--- src/rtl/tdp_ram_port_arbiter.sv ---
// Two-requester round-robin arbiter in front of RAM port B (write-first, 1-cycle read latency).
// After reset, and on every flush, the arbiter zeroes the whole RAM before it grants any request.
module tdp_ram_port_arbiter #(
    parameter int DATA_WIDTH = 32,
    parameter int DEPTH      = 512,
    localparam int AW        = $clog2(DEPTH)
) (
    input  logic                  clk,
    input  logic                  rst_n,
    input  logic                  req_0,
    input  logic                  req_1,
    input  logic                  we_0,
    input  logic                  we_1,
    input  logic [AW-1:0]         addr_0,
    input  logic [AW-1:0]         addr_1,
    input  logic [DATA_WIDTH-1:0] wdata_0,
    input  logic [DATA_WIDTH-1:0] wdata_1,
    output logic                  gnt_0,
    output logic                  gnt_1,
    output logic                  rvalid,
    output logic                  rid,
    output logic [DATA_WIDTH-1:0] rdata,
    input  logic                  flush_req,
    output logic                  busy,
    output logic                  ram_en_b,
    output logic                  ram_we_b,
    output logic [AW-1:0]         ram_addr_b,
    output logic [DATA_WIDTH-1:0] ram_data_in_b,
    input  logic [DATA_WIDTH-1:0] ram_data_out_b
);

    typedef enum logic [0:0] {
        ST_CLEAR = 1'b0,
        ST_SERVE = 1'b1
    } state_e;

    localparam logic [AW-1:0] LAST_ADDR = AW'(DEPTH - 1);

    state_e          state_q, state_d;
    logic [AW-1:0]   clr_cnt_q, clr_cnt_d;
    logic            last_grant_q, last_grant_d;
    logic            rvalid_q, rvalid_d;
    logic            rid_q, rid_d;
    logic            gnt_0_s, gnt_1_s;

    // Grant decision: on a tie the requester that did not win last time is served.
    always_comb begin
        gnt_0_s = 1'b0;
        gnt_1_s = 1'b0;
        if (state_q == ST_SERVE) begin
            if (req_0 && req_1) begin
                if (last_grant_q) begin
                    gnt_0_s = 1'b1;
                end else begin
                    gnt_1_s = 1'b1;
                end
            end else begin
                gnt_0_s = req_0;
                gnt_1_s = req_1;
            end
        end else begin
            gnt_0_s = 1'b0;
            gnt_1_s = 1'b0;
        end
    end

    // RAM port B steering: clear sweep, granted requester, or idle.
    always_comb begin
        ram_en_b      = 1'b0;
        ram_we_b      = 1'b0;
        ram_addr_b    = '0;
        ram_data_in_b = '0;
        case (state_q)
            ST_CLEAR: begin
                ram_en_b      = 1'b1;
                ram_we_b      = 1'b1;
                ram_addr_b    = clr_cnt_q;
                ram_data_in_b = '0;
            end
            ST_SERVE: begin
                if (gnt_0_s) begin
                    ram_en_b      = 1'b1;
                    ram_we_b      = we_0;
                    ram_addr_b    = addr_0;
                    ram_data_in_b = wdata_0;
                end else if (gnt_1_s) begin
                    ram_en_b      = 1'b1;
                    ram_we_b      = we_1;
                    ram_addr_b    = addr_1;
                    ram_data_in_b = wdata_1;
                end else begin
                    ram_en_b      = 1'b0;
                    ram_we_b      = 1'b0;
                    ram_addr_b    = '0;
                    ram_data_in_b = '0;
                end
            end
            default: begin
                ram_en_b      = 1'b0;
                ram_we_b      = 1'b0;
                ram_addr_b    = '0;
                ram_data_in_b = '0;
            end
        endcase
    end

    // Next-state logic for the FSM, clear counter, round-robin pointer and read tracking.
    always_comb begin
        state_d      = state_q;
        clr_cnt_d    = clr_cnt_q;
        last_grant_d = last_grant_q;
        rvalid_d     = (gnt_0_s && !we_0) || (gnt_1_s && !we_1);
        rid_d        = rid_q;

        if (gnt_0_s) begin
            last_grant_d = 1'b0;
        end else if (gnt_1_s) begin
            last_grant_d = 1'b1;
        end else begin
            last_grant_d = last_grant_q;
        end

        if (rvalid_d) begin
            rid_d = gnt_1_s;
        end else begin
            rid_d = rid_q;
        end

        // A flush seen while clearing is dropped so the sweep is never restarted.
        case (state_q)
            ST_CLEAR: begin
                if (clr_cnt_q == LAST_ADDR) begin
                    state_d   = ST_SERVE;
                    clr_cnt_d = '0;
                end else begin
                    state_d   = ST_CLEAR;
                    clr_cnt_d = clr_cnt_q + AW'(1);
                end
            end
            ST_SERVE: begin
                if (flush_req) begin
                    state_d   = ST_CLEAR;
                    clr_cnt_d = '0;
                end else begin
                    state_d   = ST_SERVE;
                    clr_cnt_d = '0;
                end
            end
            default: begin
                state_d   = ST_CLEAR;
                clr_cnt_d = '0;
            end
        endcase
    end

    // State registers; reset drops any read in flight and restarts the clear at address 0.
    always_ff @(posedge clk or negedge rst_n) begin
        if (!rst_n) begin
            state_q      <= ST_CLEAR;
            clr_cnt_q    <= '0;
            last_grant_q <= 1'b1;
            rvalid_q     <= 1'b0;
            rid_q        <= 1'b0;
        end else begin
            state_q      <= state_d;
            clr_cnt_q    <= clr_cnt_d;
            last_grant_q <= last_grant_d;
            rvalid_q     <= rvalid_d;
            rid_q        <= rid_d;
        end
    end

    assign gnt_0  = gnt_0_s;
    assign gnt_1  = gnt_1_s;
    assign busy   = (state_q == ST_CLEAR);
    assign rvalid = rvalid_q;
    assign rid    = rid_q;
    assign rdata  = ram_data_out_b;

endmodule

--- config.mk ---
export PLATFORM = ihp-sg13g2
export DESIGN_NAME = tdp_ram_port_arbiter
export DESIGN_NICKNAME = d
export VERILOG_FILES = /design/src/rtl/tdp_ram_port_arbiter.sv
export SDC_FILE = /design/constraint.sdc
export NUM_CORES = 1
export LEC_CHECK = 0
export ABC_AREA = 1
export BUFFER_PORTS_ARGS = -buffer_cell sg13g2_buf_2
export CAP_MARGIN = 20
export CORE_MARGIN = 24
export CORE_UTILIZATION = 37
export CTS_CLUSTER_DIAMETER = 60
export DETAILED_ROUTE_END_ITERATION = 7
export PLACE_DENSITY = 0.88
export SETUP_SLACK_MARGIN = 0.1
export SYNTH_ARGS = -nofsm -noshare
export SYNTH_HDL_FRONTEND = slang
export SYNTH_SLANG_ARGS = --single-unit
export TNS_END_PERCENT = 1
--- constraint.sdc ---
create_clock -name clk -period 1.5 [get_ports clk]
set_input_delay 0.15 -clock clk [delete_from_list [all_inputs] [get_ports clk]]
set_output_delay 0.15 -clock clk [all_outputs]
set_load 0.1 [all_outputs]
==> results by group, run 1 <==
Yosys
  • Largest area contributor in the netlist: dfrbpq_1
  • Largest cells by area after synthesis: dfrbpq_1 27%, nand2_1 20%, o21ai_1 14%, buf_1 12%, inv_1 9.9%
  • Register area share after synthesis: 0.270
  • Syn Std Cell Area: 0.00236 sq mm
  • Distinct cells, synth: 18
  • Syn Inst Count: 239
  • Yosys warning count: 1
  • Post-Syn Nets: 360
  • Mean Syn Cell Area: 9.88 sq um
  • Post-synth top area share: 0.270
  • #FFs+latches synth: 13

Timing
  • RSZ-0062 raised after global routing: true
  • Slew @ Worst Pin: 0.231 ns
  • Setup violators final: 0
  • Crit path time final: 1.35 ns
  • Slew Limit Fails: 0
  • Fin. Hold Viols: 0
  • Slew headroom: 0.908
  • Setup slack after layout: 0.153 ns
  • F_max: 742 MHz
  • Post-route clock skew: 0.00193 ns
  • Fin crit share: 0.898
  • Setup_tns: 0 ns
  • Max-fanout violation count: 0

Detailed routing
  • TritonRoute pass-1 iters: 4
  • Final WL: 9.72 mm
  • WL/cell: 27.1 microns
  • Via count: 1799
  • DRT iter0 DRCs: 77
  • Antenna Violating Nets Remaining: 0
  • Post-DR vias/cell: 5.01
  • Number of remaining DRC errors: 0

Hold path
  • Worst Hold Class: primary input to flip-flop

Power
  • Power Density: 356 mW/mm^2
  • VDD IR max: 0.00961 V
  • P_leak: 0.165 uW
  • Tot Pwr: 1510 uW

Critical path
  • Slowest cell on crit path: dfrbpq_2
  • Crit path top cell by count: nand2_1
  • WS Path Type: flip-flop to output port
  • Required time of the critical path: 1.35 ns
  • CP arrival: 1.20 ns
  • Ordered cell list for the critical path: nand2_1, a21oi_2, buf_8, buf_2, nand2_1, o21ai_1, buf_16
  • Setup crit end kind: output port
  • CP startpoint kind: flip-flop
  • Crit-path max FO: 8
  • CP peak stage delay: 0.21 ns

Finish
  • Reg area: 639 sq um
  • Nets: 481
  • Layout area overhead: 79.8%
  • Antenna cells: 0
  • Fill count: 287
  • Layout cell share with drive strength beyond 1: 0.437
  • Multi-input logic area: 0.00118 sq mm
  • Core Util, Final: 0.705

Clock tree
  • CTS tree: done
  • H-tree Lvls: 1
  • Clock Path Buffers: 2
  • CTS Root Cell: buf_4
  • Clock Sinks: 13
  • Worst-skew pair later-pin latency: 0.17 ns
  • Total CTS buffers: 3
  • Reg clk slew, reported paths: 0.05 ns

Run status
  • Run status: finished clean

Floorplan
  • FP Rows: 20
  • Die Width: 128 microns
  • Die height: 128 microns
  • Die Footprint: 0.0164 sq mm
  • Tap Count: 0
  • Top Ports: 201
  • Starting Density: 0.392
  • Core area: 0.00602 sq mm

Placement
  • Hpwl dp: 8.60 mm
  • IO Port Bufs: 136
  • GPL Wtd Cong: 0.592
  • Pre-CTS setup slack: 0.219 ns

Global routing
  • Total gr overflow: 0
  • Antenna violations before repair: 0
  • Global-route total usage across every layer: 0.0740
  • Largest net degree at the start of global routing: 9
  • Vias in the first global route: 1779
  • First-pass GRT wire length: 13.0 mm

Run
  • Max-cap violations: 0
-- cells in the mapped netlist --
master     n
inv_2      1
nand3_1   13
nand2b_1   2
nor2b_2    2
buf_2      3
nor3_2     1
a21oi_2    1
nand2_2    2
dfrbpq_1  13
nand2b_2   1
nand2_1   64
nor3_1     7
o21ai_1   36
a21oi_1    3
nor2_1     7
buf_1     39
inv_1     43
a22oi_1    1
-- report_power, final --
group | switching (uW) | total (uW) | internal, uW
clock network | 68.8 | 145 | 75.7
logic | 497 | 703 | 206
registers | 58.9 | 664 | 605
total | 625 | 1510 | 886
-- worst paths after layout --
check | to | depth (start not counted) | slack, ns | startpoint
worst max-delay path | ram_data_in_b[23] | 7 | 0.15 | state_q
worst min-delay path | rvalid | 2 | 0.17 | we_0
worst max register to register | state_q | 6 | 0.44 | clr_cnt_q[0]
worst min register to register | clr_cnt_q[0] | 1 | 0.31 | clr_cnt_q[0]
max in group asynchronous | last_grant_q | 2 | 1.01 | rst_n
min in group asynchronous | clr_cnt_q[3] | 1 | 0.20 | rst_n
-- per-layer routing --
layer	wire, microns	vias up	GRT usage	share of wire
Metal2	5100	806	0.179	0.52
Metal4	195	0	0.00173	0.020
Metal5	0	-	0	0
Metal3	4430	40	0.122	0.46
Metal1	-	953	-	-
-- registers in the layout, summed over array words and instances (netlist names) --
name	flops
rvalid	1
state_q	1
rid	1
clr_cnt_q	9
last_grant_q	1
-- critical path, delay by kind of cell (launching register included) --
family	cells	cell delay, ns
DFF	1	0.21
AOI/OAI and AO/OA	2	0.27
buffers and inverters	3	0.38
and+or+nand+nor	2	0.16
-- stage by stage --
step	hold WS (ns)	cells	cell area [sq um]
6_report	0.168	359	4240
5_1_grt	0.172	359	4240
4_1_cts	0.143	358	4170
3_5_place_dp	0.298	351	4080
3_3_place_gp	0.290	351	4080
2_1_floorplan	0.247	239	2390
-- kinds of logic (layout without fill, tap and decap cells) --
| group | Yosys count | count (layout) | synth area share |
|---|---|---|---|
| flip-flops | 13 | 13 | 0.270 |
| buffers and inverters | 86 | 206 | 0.234 |
| AND/OR/NAND/NOR | 99 | 99 | 0.336 |
| AO/OA/AOI/OAI | 41 | 41 | 0.161 |
-- cell type report --
class,instances,share of cell area
flip-flops and latches,13,0.150
inverters,44,0.0569
repair buffers,158,0.504
clock buffers,3,0.0103
multi-input cells,140,0.277
clock inverters,1,0.00128
-- cells in the final DEF, fill, tap and decap left out --
master    count
nand2_1      64
nor2b_2       2
buf_16       15
a21oi_2       2
nand3_1      13
a22oi_1       1
inv_1        44
buf_8        12
buf_4         5
dfrbpq_2      1
nor3_2        1
a21oi_1       2
dfrbpq_1     12
buf_2       115
nand2b_2      1
buf_1        14
nand2b_1      2
nor3_1        7
nand2_2       2
nor2_1        7
o21ai_1      36
inv_2         1
-- repair_timing --
action                                  in CTS  in global routing
setup buffers                                3                  1
hold buffers                                 0                  0
resized for setup                            5                 12
pin swaps                                    2                  2
endpoints found under the setup margin      21                 29
(Power assumes the default switching activity.)
==> run 2: changes to the inputs <==
--- a/config.mk
+++ b/config.mk
@@ -8,11 +8,13 @@
 export ABC_AREA = 1
 export BUFFER_PORTS_ARGS = -buffer_cell sg13g2_buf_2
 export CAP_MARGIN = 20
+export CELL_PAD_IN_SITES_DETAIL_PLACEMENT = 0
+export CELL_PAD_IN_SITES_GLOBAL_PLACEMENT = 1
 export CORE_MARGIN = 24
-export CORE_UTILIZATION = 37
+export CORE_UTILIZATION = 22
 export CTS_CLUSTER_DIAMETER = 60
 export DETAILED_ROUTE_END_ITERATION = 7
-export PLACE_DENSITY = 0.88
+export PLACE_DENSITY_LB_ADDON = 0.1
 export SETUP_SLACK_MARGIN = 0.1
 export SYNTH_ARGS = -nofsm -noshare
 export SYNTH_HDL_FRONTEND = slang
==> run 2 against run 1 <==
Against the previous run: register-to-register slack improved by 0.02 ns; sequential share of layout area fell by 1.6 points; flip-flop and latch count did not move; sequential power barely moved; final cell count fell by 1.1%; clock power barely moved; wire length rose by 1.2%; worst setup slack improved by 0.041 ns; critical path type unchanged; die area rose by 41%.
==> results by group, run 2 (synthesis gave the netlist of run 1 again) <==
Timing
  • Post-route clock skew: 0.00284 ns (+0.000902 ns)
  • Fin crit share: 0.871 (-0.0272)
  • Slew headroom: 0.907 (about the same)
  • Crit path time final: 1.31 ns (-0.0408 ns)
  • Setup_tns: 0 ns (unchanged)
  • Fin. Hold Viols: 0 (unchanged)
  • Slew @ Worst Pin: 0.232 ns (+0.000631 ns)
  • F_max: 766 MHz (+3.1%)
  • Slew Limit Fails: 0 (unchanged)
  • Setup violators final: 0 (unchanged)
  • Max-fanout violation count: 0 (unchanged)
  • RSZ-0062 raised after global routing: true

Detailed routing
  • Number of remaining DRC errors: 0 (unchanged)
  • Antenna Violating Nets Remaining: 0 (unchanged)
  • Final WL: 9.84 mm (+1.2%)
  • Post-DR vias/cell: 4.79 (-4.5%)
  • TritonRoute pass-1 iters: 4 (unchanged)
  • Via count: 1699 (-5.6%)
  • DRT iter0 DRCs: 37 (-52%)
  • WL/cell: 27.7 microns (+2.4%)

Placement
  • Inst Count DP: 350 (-0.28%)
  • GPL Wtd Cong: 0.596 (+0.79%)
  • IO Port Bufs: 136 (unchanged)
  • Hpwl dp: 8.92 mm (+3.7%)

Hold path
  • Worst hold path depth: 2 (unchanged)
  • Worst Hold Class: primary input to flip-flop

Clock tree
  • Worst-skew pair later-pin latency: 0.17 ns (about the same)
  • H-tree Lvls: 1 (unchanged)
  • Total CTS buffers: 3 (unchanged)
  • CTS Root Cell: buf_4
  • CTS tree: done
  • Clock Sinks: 13 (unchanged)
  • Reg clk slew, reported paths: 0.05 ns (about the same)
  • Clock Path Buffers: 2 (unchanged)

Floorplan
  • Core area: 0.0101 sq mm (+68%)
  • Tap Count: 0 (unchanged)
  • FP Rows: 26 (+30%)
  • Die height: 152 microns (+19%)
  • Starting Density: 0.233 (-0.159)
  • Die Footprint: 0.0230 sq mm (+41%)
  • Die Width: 152 microns (+19%)
  • Top Ports: 201 (unchanged)

Finish
  • Max reg flops: 9 (unchanged)
  • Layout area overhead: 101%
  • Antenna cells: 0 (unchanged)
  • Final Non-Filler Cells: 355 (-1.1%)
  • Most frequent cells in the layout: 107 x buf_2, 64 x nand2_1, 44 x inv_1
  • Layout cell share with drive strength beyond 1: 0.437 (-0.000706)
  • Fill count: 651 (+130%)
  • Nets: 477 (-0.83%)
  • Most common cell after layout, fill and taps aside: buf_2
  • Most flops, register: clr_cnt_q

Critical path
  • CP startpoint kind: flip-flop
  • R2r setup slk: 0.46 ns (+0.02 ns)
  • Required time of the critical path: 1.35 ns (about the same)
  • Slowest cell on crit path: dfrbpq_1
  • WS Path Type: flip-flop to output port
  • CP arrival: 1.16 ns (-0.04 ns)
  • Crit path from: state_q
  • Crit-path max FO: 8 (unchanged)
  • Reg2Reg Depth: 7 (+1)
  • Setup crit end: ram_data_in_b[3]
  • Setup crit end kind: output port
  • Worst r2r src: clr_cnt_q[0]
  • Crit path top cell by count: nand2_1
  • CP peak stage delay: 0.22 ns (about the same)
  • Ordered cell list for the critical path: nand2_1, a21oi_2, buf_1, buf_2, nand2_1, o21ai_1, buf_16
  • FF-to-FF End: clr_cnt_q[8]

Global routing
  • Antenna violations before repair: 0 (unchanged)
  • Vias in the first global route: 1755 (-1.3%)
  • First-pass GRT wire length: 13.8 mm (+6.7%)
  • Global-route total usage across every layer: 0.0552 (-0.0188)
  • Total gr overflow: 0 (unchanged)
  • Largest net degree at the start of global routing: 9 (unchanged)

Power
  • P_leak: 0.393 uW (+140%)
  • VDD IR max: 0.00643 V (-33%)
  • Power Density: 320 mW/mm^2 (-10%)

Run status
  • Run status: finished clean

Run
  • Max-cap violations: 0 (unchanged)
==> run 2: where the power goes <==
group	switching [uW]	internal [uW]
Sequential	58.4	605
Combinational	489	215
Clock	72.3	75.8
Total	620	896
==> run 2: layout make-up <==
type                       instances  area (sq um)  share of cell area
sequential                        13           637               0.134
multi-input combinational        140          1180               0.249
inverter                          44           241              0.0510
timing repair buffer             154          2630               0.556
clock inverter                     1          5.44             0.00115
clock buffer                       3          43.5             0.00920
==> run 2: critical path, delay by kind of cell (launching register included) <==
kind	cells	cell delay (ns)
buf+inv	3	0.42
flops	1	0.22
compound gates	2	0.20
simple gates	2	0.15
==> run 2: timing repair <==
action                     4_1_cts  5_1_grt
gates resized for setup          2        5
pin swaps                        0        3
setup buffers                    0        1
hold buffers                     0        0
setup endpoints to repair       16       32
==> run 2: stage by stage <==
step	total power, uW	instance area [sq um]	utilization	hold WS [ns]	setup WS, ns
3_5_place_dp	1380	4660	0.460	0.293	0.242
6_report	1520	4740	0.467	0.148	0.194
5_1_grt	1590	4740	0.467	0.160	0.0746
2_1_floorplan	1330	2390	-	0.247	0.0786
3_3_place_gp	1380	4660	0.460	0.293	0.309
4_1_cts	1530	4720	0.465	0.142	0.0971
==> run 2: layer usage <==
| layer | track usage | vias up | wire length [microns] |
|---|---|---|---|
| Metal1 | - | 941 | - |
| Metal2 | 0.129 | 732 | 5100 |
| Metal3 | 0.0948 | 26 | 4550 |
| Metal4 | 0.000773 | 0 | 197 |
| Metal5 | 0 | - | 0 |
==> run 2: worst min-delay path by stage <==
stage | startpoint | to
after floorplan | rst_n | clr_cnt_q[0]
after global placement | clr_cnt_q[2] | clr_cnt_q[2]
after detailed placement | clr_cnt_q[2] | clr_cnt_q[2]
after CTS | we_0 | rvalid
after global routing | we_0 | rvalid
final | we_0 | rvalid
